--- src/rtl/note_detector_pkg.sv ---
// note_pkg: note table and enums shared by the tone player and detector.
// Nominal periods are in 50 MHz clock cycles, C4..A4.
package note_pkg;

  localparam int NUM_NOTES = 6;
  localparam int NOM_W     = 18;

  typedef logic [NOM_W-1:0] nom_t;

  typedef enum logic [2:0] {
    NOTE_C4 = 3'd0,
    NOTE_D4 = 3'd1,
    NOTE_E4 = 3'd2,
    NOTE_F4 = 3'd3,
    NOTE_G4 = 3'd4,
    NOTE_A4 = 3'd5
  } note_e;

  typedef enum logic [1:0] {
    ST_SILENT = 2'd0,
    ST_TRACK  = 2'd1,
    ST_LOCKED = 2'd2
  } state_e;

  // Nominal period of note i in clock cycles.
  function automatic nom_t note_nom(input int unsigned i);
    nom_t n;
    case (i)
      0:       n = 18'd191113;
      1:       n = 18'd170265;
      2:       n = 18'd151685;
      3:       n = 18'd143172;
      4:       n = 18'd127551;
      5:       n = 18'd113636;
      default: n = '0;
    endcase
    return n;
  endfunction

  // One-hot LED pattern for a note index.
  function automatic logic [NUM_NOTES-1:0] onehot(input note_e n);
    return NUM_NOTES'(1) << n;
  endfunction

endpackage

--- src/rtl/note_detector_period_meter.sv ---
// period_meter: synchronizes the sound line, detects rising edges and
// measures the rise-to-rise period with a saturating counter.
module period_meter #(
  parameter int CNT_W = 18
) (
  input  logic           clk,
  input  logic           rst,
  input  logic           i_sound,
  output logic [CNT_W:0] o_period,
  output logic           o_period_vld,
  output logic           o_timeout
);

  localparam logic [CNT_W-1:0] CNT_MAX = '1;

  logic             r_s1;
  logic             r_s2;
  logic             r_s3;
  logic [CNT_W-1:0] r_cnt;
  logic             r_armed;

  logic w_rise;
  logic w_sat;

  assign w_rise = r_s2 & ~r_s3;
  assign w_sat  = (r_cnt == CNT_MAX);

  // Synchronizer, edge-detect flop, saturating counter and arming flag.
  always_ff @(posedge clk) begin
    if (rst) begin
      r_s1    <= 1'b0;
      r_s2    <= 1'b0;
      r_s3    <= 1'b0;
      r_cnt   <= '0;
      r_armed <= 1'b0;
    end else begin
      r_s1 <= i_sound;
      r_s2 <= r_s1;
      r_s3 <= r_s2;
      if (w_rise)
        r_cnt <= '0;
      else if (!w_sat)
        r_cnt <= r_cnt + 1'b1;
      if (w_rise)
        r_armed <= 1'b1;
      else if (w_sat)
        r_armed <= 1'b0;
    end
  end

  // A rise coinciding with saturation re-arms but is not a measurement.
  assign o_period     = {1'b0, r_cnt} + (CNT_W+1)'(1);
  assign o_period_vld = w_rise & r_armed & ~w_sat;
  assign o_timeout    = w_sat;

endmodule

--- src/rtl/note_detector.sv ---
// note_detector: classifies sound_in periods against the note table and
// locks after STABLE_N matches. NOTE_DET_HOLD_EN keeps idx/LEDs on timeout.
module note_detector
  import note_pkg::*;
#(
  parameter int CNT_W     = 18,
  parameter int TOL_SHIFT = 6,
  parameter int STABLE_N  = 4
) (
  input  logic       clk,
  input  logic       rst,
  input  logic       sound_in,
  output logic       note_valid,
  output logic [2:0] note_idx,
  output logic       note_strobe,
  output logic       led0,
  output logic       led1,
  output logic       led2,
  output logic       led3,
  output logic       led4,
  output logic       led5
);

  localparam logic [3:0] STABLE = 4'(STABLE_N);

  logic [CNT_W:0] w_period;
  logic           w_pvld;
  logic           w_timeout;

  period_meter #(
    .CNT_W (CNT_W)
  ) u_meter (
    .clk          (clk),
    .rst          (rst),
    .i_sound      (sound_in),
    .o_period     (w_period),
    .o_period_vld (w_pvld),
    .o_timeout    (w_timeout)
  );

  logic                 w_hit;
  note_e                w_match;
  logic [3:0]           w_run;
  logic                 w_drop;
  logic                 w_adv;

  state_e               r_state;
  note_e                r_cand;
  logic [3:0]           r_mcnt;
  logic                 r_valid;
  note_e                r_idx;
  logic                 r_strobe;
  logic [NUM_NOTES-1:0] r_leds;

  // Window match; scanning downward lets the lowest index win.
  always_comb begin
    logic [CNT_W:0] v_nom;
    logic [CNT_W:0] v_diff;
    w_hit   = 1'b0;
    w_match = NOTE_C4;
    v_nom   = '0;
    v_diff  = '0;
    for (int i = NUM_NOTES - 1; i >= 0; i--) begin
      v_nom  = (CNT_W+1)'(note_nom(i));
      v_diff = (w_period >= v_nom) ? w_period - v_nom
                                   : v_nom - w_period;
      if (v_diff <= (v_nom >> TOL_SHIFT)) begin
        w_hit   = 1'b1;
        w_match = note_e'(i[2:0]);
      end
    end
  end

  // Next match count and which kind of measured event this is.
  always_comb begin
    w_run  = 4'd1;
    if (r_state == ST_TRACK && w_match == r_cand)
      w_run = r_mcnt + 4'd1;
    w_drop = w_pvld & ~w_hit;
    w_adv  = w_pvld & w_hit &
             ~(r_state == ST_LOCKED && w_match == r_idx);
  end

  // Tracking FSM with registered note outputs.
  always_ff @(posedge clk) begin
    if (rst) begin
      r_state  <= ST_SILENT;
      r_cand   <= NOTE_C4;
      r_mcnt   <= '0;
      r_valid  <= 1'b0;
      r_idx    <= NOTE_C4;
      r_strobe <= 1'b0;
      r_leds   <= '0;
    end else begin
      r_strobe <= 1'b0;
      if (w_timeout) begin
        r_state <= ST_SILENT;
        r_mcnt  <= '0;
        r_valid <= 1'b0;
`ifndef NOTE_DET_HOLD_EN
        r_idx   <= NOTE_C4;
        r_leds  <= '0;
`endif
      end else if (w_drop) begin
        r_state <= (r_state == ST_LOCKED) ? ST_TRACK : ST_SILENT;
        r_mcnt  <= '0;
      end else if (w_adv) begin
        r_cand <= w_match;
        r_mcnt <= w_run;
        if (w_run >= STABLE) begin
          r_state  <= ST_LOCKED;
          r_idx    <= w_match;
          r_valid  <= 1'b1;
          r_strobe <= 1'b1;
          r_leds   <= onehot(w_match);
        end else begin
          r_state <= ST_TRACK;
        end
      end
    end
  end

  assign note_valid  = r_valid;
  assign note_idx    = r_idx;
  assign note_strobe = r_strobe;
  assign led0        = r_leds[0];
  assign led1        = r_leds[1];
  assign led2        = r_leds[2];
  assign led3        = r_leds[3];
  assign led4        = r_leds[4];
  assign led5        = r_leds[5];

endmodule

--- config.mk ---
export PLATFORM = ihp-sg13g2
export DESIGN_NAME = note_detector
export DESIGN_NICKNAME = d
export VERILOG_FILES = /design/src/rtl/note_detector_pkg.sv /design/src/rtl/note_detector_period_meter.sv /design/src/rtl/note_detector.sv
export SDC_FILE = /design/constraint.sdc
export NUM_CORES = 1
export LEC_CHECK = 0
export ABC_AREA = 1
export BUFFER_PORTS_ARGS = -buffer_cell sg13g2_buf_2
export CAP_MARGIN = 30
export CORE_ASPECT_RATIO = 1.5
export CORE_MARGIN = 17
export CORE_UTILIZATION = 33
export DETAILED_ROUTE_END_ITERATION = 8
export PLACE_DENSITY = 0.58
export SETUP_SLACK_MARGIN = 0.15
export SYNTH_ARGS = -nofsm -noshare
export SYNTH_HDL_FRONTEND = slang
export SYNTH_SLANG_ARGS = --single-unit
--- constraint.sdc ---
create_clock -name clk -period 3.15 [get_ports clk]
set_clock_uncertainty 0.15 [all_clocks]
set_input_delay 0.315 -clock clk [delete_from_list [all_inputs] [get_ports clk]]
set_output_delay 0.315 -clock clk [all_outputs]
set_load 0.02 [all_outputs]
==> impl_metrics.env, run 1 <==
export IMPL_status="finished, violations left"
export IMPL_violations="setup timing"
export IMPL_ys_top_cells_by_area="dfrbpq_1 26%, nand2_1 13%, a21oi_1 9.6%"
export IMPL_rr_startpoint="u_meter.r_cnt[4]$_SDFFE_PP0N_"
export IMPL_hp_class="flop to flop"
export IMPL_ys_types=31
export IMPL_crit_required_ns=3.06
export IMPL_drive_above_1_share_pct=17.6
export IMPL_yosys_area_top_type_share_pct=26.4
export IMPL_grt_first_pass_wirelength_um=31100
export IMPL_crit_type="flop to flop"
export IMPL_die_x_um=160
export IMPL_place_ws_ns=-0.109
export IMPL_tightest_slew_ns=0.261
export IMPL_yosysMostFrequentCell="nand2_1"
export IMPL_yosys_register_bits=42
export IMPL_rows=49
export IMPL_slowest_stage="dfrbpq_2"
export IMPL_grt_ovfl_total=0
export IMPL_synth_commonest_cells="141 x nand2_1, 94 x nor2_1, 83 x a21oi_1, 62 x nand3_1, 58 x inv_1"
export IMPL_cp_slowest_stage_delay_ns=0.19
export IMPL_period_minus_slack_ns=3.21
export IMPL_die_h_um=222
export IMPL_synthCells=701
export IMPL_wl_metal4_um=1770
export IMPL_hold_start="u_meter.r_s1$_SDFF_PP0_"
export IMPL_grt_setup_unrepaired="yes"
export IMPL_grt_max_degree=9
export IMPL_cts_sinks=42
export IMPL_dp_hpwl_um=15800
export IMPL_nNetsFinal=902
export IMPL_endpoint_kind="flop"
export IMPL_drt_iter0_markers=295
export IMPL_cts_root_buf="buf_8"
export IMPL_clk_pin_slew_ns=0.04
export IMPL_tap_cells=0
export IMPL_viasPerCell=5.77
export IMPL_numCtsBuffers=9
export IMPL_io_buffers=13
export IMPL_place_inst=833
export IMPL_crit_path_max_fanout=6
export IMPL_grt_pass1_vias=4951
export IMPL_antennaDiodeCount=0
export IMPL_drv_fanout=0
export IMPL_ios=14
export IMPL_htree_num_levels=3
export IMPL_maxSlewHeadroom_pct=89.6
export IMPL_areaGrowthSynthToFinish_pct=22.9
export IMPL_fp_coreArea_sq_um=23200
export IMPL_antenna_found_initial=0
export IMPL_ys_seq_area_share_pct=26.4
export IMPL_first_pass_iters=5
export IMPL_final_period_utilization_pct=102
export IMPL_routedLengthmetal2_um=11200
export IMPL_wl_metal3_um=6530
export IMPL_dieArea_sq_um=35500
export IMPL_syn_cell_area_sq_um=7800
export IMPL_yosys_warnings=1
export IMPL_hold_viol_final=0
export IMPL_crit_path_start_kind="flop"
export IMPL_startpoint="u_meter.r_cnt[4]$_SDFFE_PP0N_"
export IMPL_place_congestion=0.526
export IMPL_grtUsageTotal_pct=7.63
export IMPL_hold_slack_ns=0.112
export IMPL_stdcell_count=903
export IMPL_irDropWorstVdd_mv=2.96
export IMPL_maxCapViolCount=0
export IMPL_postSynthAreaPerCell_sq_um=11.1
export IMPL_start_util_pct=33.6
export IMPL_wire_per_inst_um=21.7
export IMPL_crit_top_cell="buf_1"
export IMPL_synth_largest_area_cell="dfrbpq_1"
export IMPL_clock_path_buffers=2
export IMPL_clock_latency_ns=0.18
export IMPL_setup_viol=16
export IMPL_p_leak_nw=869
export IMPL_cp_arrival_ns=3.12
export IMPL_drv_slew=0
export IMPL_drc=0
export IMPL_yosys_most_used_dff="dfrbpq_1"
export IMPL_powerDensity_nw_per_um2=120
export IMPL_setup_ws_ns=-0.0625
export IMPL_vias=5212
export IMPL_cts_tree="built"
export IMPL_routed_wl_um=19600
export IMPL_max_freq_ghz=0.311
export IMPL_drtAntennaViolNets=0
==> report_power, final <==
group / switching, mW / internal, mW / total, mW
registers: 0.00139 / 0.728 / 0.729
logic: 0.0310 / 0.0127 / 0.0438
clock network: 0.162 / 0.216 / 0.379
==> state kept, by name (all words and copies together), names as in the netlist, 2 cells and up <==
name / flops
u_meter.r_cnt: 18
r_leds: 6
r_mcnt: 4
note_idx: 3
r_cand: 3
r_state: 2
==> stage by stage <==
step	utilization (%)	setup TNS (ns)	total power [mW]	instance area (sq um)
2_1_floorplan	-	0	0.768	8100
3_3_place_gp	37.4	-0.857	0.778	8680
3_5_place_dp	37.4	-1.09	0.777	8680
4_1_cts	40.3	0	1.16	9360
5_1_grt	41.3	-5.53	1.19	9590
6_report	41.3	-0.596	1.15	9590
==> kinds of logic after synthesis <==
| kind of cell | Yosys count | share of synthesized area (%) |
|---|---|---|
| flip-flops | 42 | 26.4 |
| XOR/XNOR | 17 | 3.16 |
| buffers and inverters | 103 | 11.2 |
| other | 1 | 0.0930 |
| AND/OR/NAND/NOR | 416 | 44.8 |
| AO/OA/AOI/OAI | 122 | 14.4 |
==> area by class of cell <==
class	count	area, sq um
clock inverter	6	32.7
multi-input combinational	555	4980
clock buffer	9	212
inverter	70	435
sequential	42	2070
timing repair buffer	179	1560
fill	1594	13600
tie	42	305
==> cells in the final DEF, fill, tap and decap left out, drive strengths merged <==
master and count:
nor2 102, nand2b 14, inv 76, nor3 28, dfrbpq 42, nand3b 5, nor2b 18, buf 188
nand4 11, nand2 168, or4 1, and2 4, tiehi 42, nand3 62, a22oi 2, o21ai 35
nor4 3, a21oi 85, xor2 5, xnor2 12
==> worst paths after layout <==
| check | slack (ns) | end | cells after the start |
|---|---|---|---|
| hold reg to reg | 0.11 | u_meter.r_s2$_SDFF_PP0_ | 1 |
| hold / removal | 0.11 | u_meter.r_s2$_SDFF_PP0_ | 1 |
| setup / recovery | -0.06 | note_strobe$_SDFF_PP0_ | 34 |
| setup reg to reg | -0.06 | note_strobe$_SDFF_PP0_ | 34 |
==> what timing repair did <==
action	in CTS	in global routing
gates resized for setup	26	32
endpoints found under the setup margin	20	20
hold buffers	0	0
pin swaps	21	12
setup buffers	46	9
gates cloned	0	0
==> layer usage <==
metal	global-route usage, %	vias to the layer above	part of all wire, %
Metal1	-	2666	-
Metal2	22.5	2344	58
Metal3	9.04	202	33
Metal4	0.910	0	9.1
Metal5	0	-	0
==> worst max-delay path, delay by kind of cell (launching register included) <==
family	cells	cell delay, ns
AOI/OAI and AO/OA	3	0.26
buffers and inverters	20	1.42
and+or+nand+nor	11	1.06
DFF	1	0.19
(Power assumes the default switching activity.)
==> inputs of run 2 (changes only) <==
CORE_MARGIN = unset   (was 17)
==> run 2 against run 1 <==
Non-clock buffer count down 26; count of clock-buffer cells in the layout unchanged; cell count down 2.9%; the flow now finishes without violations; worst hold slack better by 0.00055 ns.
==> impl_metrics.env, run 2 (synthesized netlist as in run 1, its figures left out) <==
export IMPL_drv_slew=0
export IMPL_crit_required_ns=3.05
export IMPL_grtUsageTotal_pct=7.14
export IMPL_status="finished, final reports clean"
export IMPL_numCtsBuffers=9
export IMPL_drtAntennaViolNets=0
export IMPL_endpoint_kind="flop"
export IMPL_ios=14
export IMPL_p_leak_nw=875
export IMPL_place_congestion=0.528
export IMPL_routed_wl_um=19100
export IMPL_regArea_sq_um=2070
export IMPL_tightest_slew_ns=0.288
export IMPL_cp_arrival_ns=2.93
export IMPL_wire_per_inst_um=21.8
export IMPL_final_common_cell="nand2_1"
export IMPL_drc=0
export IMPL_io_buffers=13
export IMPL_mostFrequentLayoutCells="120 x nand2_1, 102 x buf_1, 84 x nor2_1, 82 x a21oi_1"
export IMPL_maxSlewHeadroom_pct=88.5
export IMPL_setup_viol=0
export IMPL_vias=5056
export IMPL_hold_start="u_meter.r_s1$_SDFF_PP0_"
export IMPL_nNetsFinal=876
export IMPL_crit_type="flop to flop"
export IMPL_r2r_cells=26
export IMPL_die_x_um=161
export IMPL_htree_num_levels=3
export IMPL_tap_cells=0
export IMPL_maxCapViolCount=0
export IMPL_fp_coreArea_sq_um=23200
export IMPL_drv_fanout=0
export IMPL_cts_root_buf="buf_8"
export IMPL_rr_startpoint="u_meter.r_cnt[3]$_SDFFE_PP0N_"
export IMPL_drt_iter0_markers=294
export IMPL_power_mw=1.15
export IMPL_clock_path_buffers=2
export IMPL_largestRegisters="u_meter.r_cnt: 18 flops, r_leds: 6 flops, r_mcnt: 4 flops"
export IMPL_top_register="u_meter.r_cnt"
export IMPL_grt_setup_unrepaired="yes"
export IMPL_setup_ws_ns=0.125
export IMPL_clk_pin_slew_ns=0.04
export IMPL_grt_pass1_vias=4662
export IMPL_hold_viol_final=0
export IMPL_final_period_utilization_pct=96.0
export IMPL_drive_above_1_share_pct=18.4
export IMPL_dp_hpwl_um=15800
export IMPL_areaGrowthSynthToFinish_pct=21.1
export IMPL_period_minus_slack_ns=3.02
export IMPL_hp_class="flop to flop"
export IMPL_placed_area_sq_um=8660
export IMPL_die_h_um=223
export IMPL_grt_first_pass_wirelength_um=29500
export IMPL_crit_path_start_kind="flop"
export IMPL_rows=49
export IMPL_dieArea_sq_um=35900
export IMPL_cts_sinks=42
export IMPL_antennaDiodeCount=0
export IMPL_antenna_found_initial=0
export IMPL_largest_register_ffs=18
export IMPL_multi_input_area_sq_um=5020
export IMPL_viasPerCell=5.77
export IMPL_fillers=1621
export IMPL_startpoint="u_meter.r_cnt[3]$_SDFFE_PP0N_"
export IMPL_first_pass_iters=5
export IMPL_grt_max_degree=9
export IMPL_holdPathStages=1
export IMPL_hold_slack_ns=0.113
export IMPL_start_util_pct=33.6
export IMPL_irDropWorstVdd_mv=6.28
export IMPL_place_ws_ns=-0.0668
export IMPL_finish_instance_area_sq_um=9450
export IMPL_crit_path_max_fanout=4
export IMPL_cts_tree="built"
export IMPL_powerDensity_nw_per_um2=121
export IMPL_clock_latency_ns=0.18
export IMPL_grt_ovfl_total=0
export IMPL_max_freq_ghz=0.331
## run 2: worst paths after layout
path                                   to  slack, ns
setup / recovery   r_leds[3]$_SDFFE_PP0P_       0.13
hold / removal    u_meter.r_s2$_SDFF_PP0_       0.11
setup reg to reg   r_leds[3]$_SDFFE_PP0P_       0.13
hold reg to reg   u_meter.r_s2$_SDFF_PP0_       0.11
## run 2: layout make-up
| class | instances | share of cell area [%] |
|---|---|---|
| Timing Repair Buffer | 153 | 14.6 |
| Inverter | 70 | 4.65 |
| Clock buffer | 9 | 2.25 |
| Tie cell | 42 | 3.23 |
| Clock inverter | 6 | 0.346 |
| Sequential cell | 42 | 21.9 |
| Multi-Input combinational cell | 555 | 53.1 |
## run 2: per-stage QoR
step / util [%] / TNS (ns) / instances
5_1_grt: 40.7 / -1.88 / 877
3_5_place_dp: 37.3 / -0.485 / 829
4_1_cts: 39.7 / 0 / 868
6_report: 40.7 / 0 / 877
3_3_place_gp: 37.3 / -0.211 / 829
2_1_floorplan: - / 0 / 742
## run 2: report_power, final
| group | total, mW | internal (mW) | switching (mW) |
|---|---|---|---|
| Clock | 0.375 | 0.216 | 0.158 |
| Sequential | 0.729 | 0.728 | 0.00141 |
| Combinational | 0.0442 | 0.0127 | 0.0315 |
## run 2: timing repair
item / in CTS / in global routing
hold buffers: 0 / 0
setup buffers: 24 / 9
resized for setup: 24 / 43
setup endpoints to repair: 20 / 20
pin swaps: 25 / 26
## run 2: per-layer routing
layer   vias up  global-route usage [%]  routed length (um)
Metal5        -                       0                   1
Metal4        2                   0.656                1980
Metal3      218                    8.48                6220
Metal2     2224                    20.9               10900
Metal1     2612                       -                   -
## run 2: critical path, stage by stage (launching register included)
cell and delay [ns]:
dfrbpq_1 0.19, nand2_2 0.08, buf_1 0.08, buf_1 0.06, buf_2 0.08, nor2_1 0.11, nand2_1 0.07, nand2_1 0.05
nand4_1 0.26, nor2_2 0.13, nor2_2 0.09, nor2_2 0.12, nand2_2 0.10, a21oi_1 0.12, xnor2_1 0.09, nand3_1 0.05
nand2_1 0.07, buf_2 0.10, inv_1 0.07, nand2_2 0.07, buf_1 0.08, nand2_2 0.04, nand3_1 0.13, a21oi_2 0.16
buf_2 0.13, nand3_1 0.09, a21oi_1 0.09
==> inputs of run 3 (changes only) <==
ABC_AREA = 0   (was 1)
PLACE_DENSITY = 0.59   (was 0.58)
==> run 3 against run 2 <==
Sequential share of layout area up 3.3 points; register-to-register slack better by 0.08 ns; via count down 7.8%; power down 0.55%; highest routed layer unchanged.
==> impl_metrics.env, run 3 <==
export IMPL_clock_latency_ns=0.18
export IMPL_hold_slack_ns=0.115
export IMPL_largestRegisters="u_meter.r_cnt: 18 flops, r_leds: 6 flops, r_mcnt: 4 flops"
export IMPL_vias=4664
export IMPL_rr_startpoint="u_meter.r_cnt[5]$_SDFFE_PP0N_"
export IMPL_yosysMostFrequentCell="a21oi_1"
export IMPL_routedLengthmetal2_um=9320
export IMPL_ys_seq_area_share_pct=28.4
export IMPL_hold_viol_final=0
export IMPL_yosys_register_bits=42
export IMPL_clock_path_buffers=2
export IMPL_period_minus_slack_ns=2.94
export IMPL_synthCells=561
export IMPL_largest_register_ffs=18
export IMPL_r2r_cells=16
export IMPL_cts_tree="built"
export IMPL_viasPerCell=6.93
export IMPL_drc=0
export IMPL_ios=14
export IMPL_crit_type="flop to flop"
export IMPL_crit_required_ns=3.06
export IMPL_place_inst=628
export IMPL_synth_commonest_cells="58 x a21oi_1, 50 x o21ai_1, 42 x dfrbpq_1, 42 x nor2_1, 40 x nand2_1"
export IMPL_grtUsageTotal_pct=7.17
export IMPL_place_congestion=0.571
export IMPL_grt_first_pass_wirelength_um=27400
export IMPL_cts_sinks=42
export IMPL_start_util_pct=33.9
export IMPL_max_freq_ghz=0.340
export IMPL_startpoint="u_meter.r_cnt[5]$_SDFFE_PP0N_"
export IMPL_setup_viol=0
export IMPL_yosys_warnings=1
export IMPL_ys_top_cells_by_area="dfrbpq_1 28%, a21oi_1 7.3%, o21ai_1 6.3%"
export IMPL_hp_class="flop to flop"
export IMPL_drv_slew=0
export IMPL_yosys_most_used_dff="dfrbpq_1"
export IMPL_dp_hpwl_um=14900
export IMPL_final_common_cell="buf_1"
export IMPL_crit_path_start_kind="flop"
export IMPL_first_pass_iters=5
export IMPL_syn_cell_area_sq_um=7250
export IMPL_stdcell_count=673
export IMPL_die_x_um=156
export IMPL_synth_largest_area_cell="dfrbpq_1"
export IMPL_drv_fanout=0
export IMPL_antenna_found_initial=0
export IMPL_antennaDiodeCount=0
export IMPL_drtAntennaViolNets=0
export IMPL_hold_start="u_meter.r_s1$_SDFF_PP0_"
export IMPL_rows=47
export IMPL_p_leak_nw=836
export IMPL_grt_setup_unrepaired="yes"
export IMPL_endpoint_kind="flop"
export IMPL_final_period_utilization_pct=93.5
export IMPL_grt_ovfl_total=0
export IMPL_multi_input_area_sq_um=4540
export IMPL_status="finished, final reports clean"
export IMPL_regArea_sq_um=2070
export IMPL_io_buffers=13
export IMPL_routed_wl_um=18400
export IMPL_maxSlewHeadroom_pct=86.5
export IMPL_ys_types=32
export IMPL_grt_max_degree=9
export IMPL_wl_metal3_um=6570
export IMPL_postSynthAreaPerCell_sq_um=12.9
export IMPL_fp_coreArea_sq_um=21400
export IMPL_areaGrowthSynthToFinish_pct=13.3
export IMPL_htree_num_levels=3
export IMPL_crit_path_max_fanout=8
export IMPL_cts_hold_buf=0
export IMPL_nNetsFinal=672
export IMPL_drt_iter0_markers=372
export IMPL_die_h_um=217
export IMPL_top_register="u_meter.r_cnt"
export IMPL_drive_above_1_share_pct=11.0
export IMPL_wl_metal4_um=2500
export IMPL_powerDensity_nw_per_um2=139
export IMPL_irDropWorstVdd_mv=2.37
export IMPL_maxCapViolCount=0
export IMPL_tap_cells=0
export IMPL_cp_arrival_ns=2.85
export IMPL_yosys_area_top_type_share_pct=28.4
export IMPL_numCtsBuffers=9
export IMPL_dieArea_sq_um=33800
export IMPL_wire_per_inst_um=27.4
export IMPL_clk_pin_slew_ns=0.03
export IMPL_cts_root_buf="buf_8"
export IMPL_fillers=1473
export IMPL_mostFrequentLayoutCells="78 x buf_1, 54 x a21oi_1, 50 x o21ai_1, 42 x tiehi, 40 x nor2_1"
export IMPL_grt_pass1_vias=4111
export IMPL_tightest_slew_ns=0.338
export IMPL_holdPathStages=1
-- run 3: changes by cell type after synthesis, moves of 25 or more --
cell,delta
a21oi_1,-25
nor2_1,-52
nand2_2,-27
nand2_1,-101
nand3_1,-41
buf_1,+30
inv_1,-36
-- run 3: where the power goes --
part / switching [mW] / internal (mW) / total [mW]
Sequential: 0.00275 / 0.728 / 0.731
Clock: 0.157 / 0.216 / 0.373
Combinational: 0.0269 / 0.0107 / 0.0377
-- run 3: cell type report --
type / instances / area share (%)
Sequential cell: 42 / 25.2
Clock inverter: 6 / 0.397
Tie cell: 42 / 3.71
Timing Repair Buffer: 115 / 11.5
Multi-Input combinational cell: 437 / 55.2
Inverter: 22 / 1.48
Clock buffer: 9 / 2.58
-- run 3: logic make-up (layout without fill, tap and decap cells) --
group           after synthesis  in the layout  share of synthesized area (%)
buf+inv                      81            152                           10.0
flops                        42             42                           28.4
xor+xnor                     19             19                           3.80
mux                          17             17                           4.25
simple gates                249            249                           31.9
compound gates              152            152                           21.6
other cells                   1             42                          0.100
-- run 3: worst paths after layout --
kind,endpoint,slack (ns)
worst max-delay path,r_leds[1]$_SDFFE_PP0P_,0.21
worst min-delay path,u_meter.r_s2$_SDFF_PP0_,0.12
worst max register to register,r_leds[1]$_SDFFE_PP0P_,0.21
worst min register to register,u_meter.r_s2$_SDFF_PP0_,0.12
-- run 3: metrics by stage --
stage | setup slack [ns] | util (%) | instance area (sq um) | power [mW] | setup TNS [ns]
2_1_floorplan | 0.339 | - | 7550 | 0.768 | 0
3_3_place_gp | -0.0422 | 35.4 | 7590 | 0.773 | -0.305
3_5_place_dp | -0.0381 | 35.4 | 7590 | 0.773 | -0.272
4_1_cts | 0.144 | 37.2 | 7950 | 1.15 | 0
5_1_grt | 0.0848 | 38.4 | 8220 | 1.18 | 0
6_report | 0.205 | 38.4 | 8220 | 1.14 | 0
-- run 3: critical path: stages (launching register included) --
cell and delay [ns]:
dfrbpq_2 0.22, and4_2 0.25, buf_1 0.15, nand4_1 0.23, o21ai_1 0.10, and4_1 0.21
a221oi_1 0.09, buf_2 0.12, or3_1 0.13, a221oi_1 0.24, buf_2 0.15, and4_1 0.16
a21oi_1 0.07, a21o_1 0.15, or2_2 0.17, buf_8 0.10, mux2_1 0.13
-- run 3: layer usage --
metal / track usage (%) / up-vias / share of wire [%]
Metal1: - / 2200 / -
Metal2: 20.1 / 2160 / 51
Metal3: 8.84 / 300 / 36
Metal4: 0.964 / 4 / 14
Metal5: 0 / - / 0.065
-- run 3: timing repair --
item                                    CTS  global route
gates resized for setup                   4            33
endpoints found under the hold margin     0             0
pin swaps                                 7            26
endpoints found under the setup margin   20            20
setup buffers                            12            18
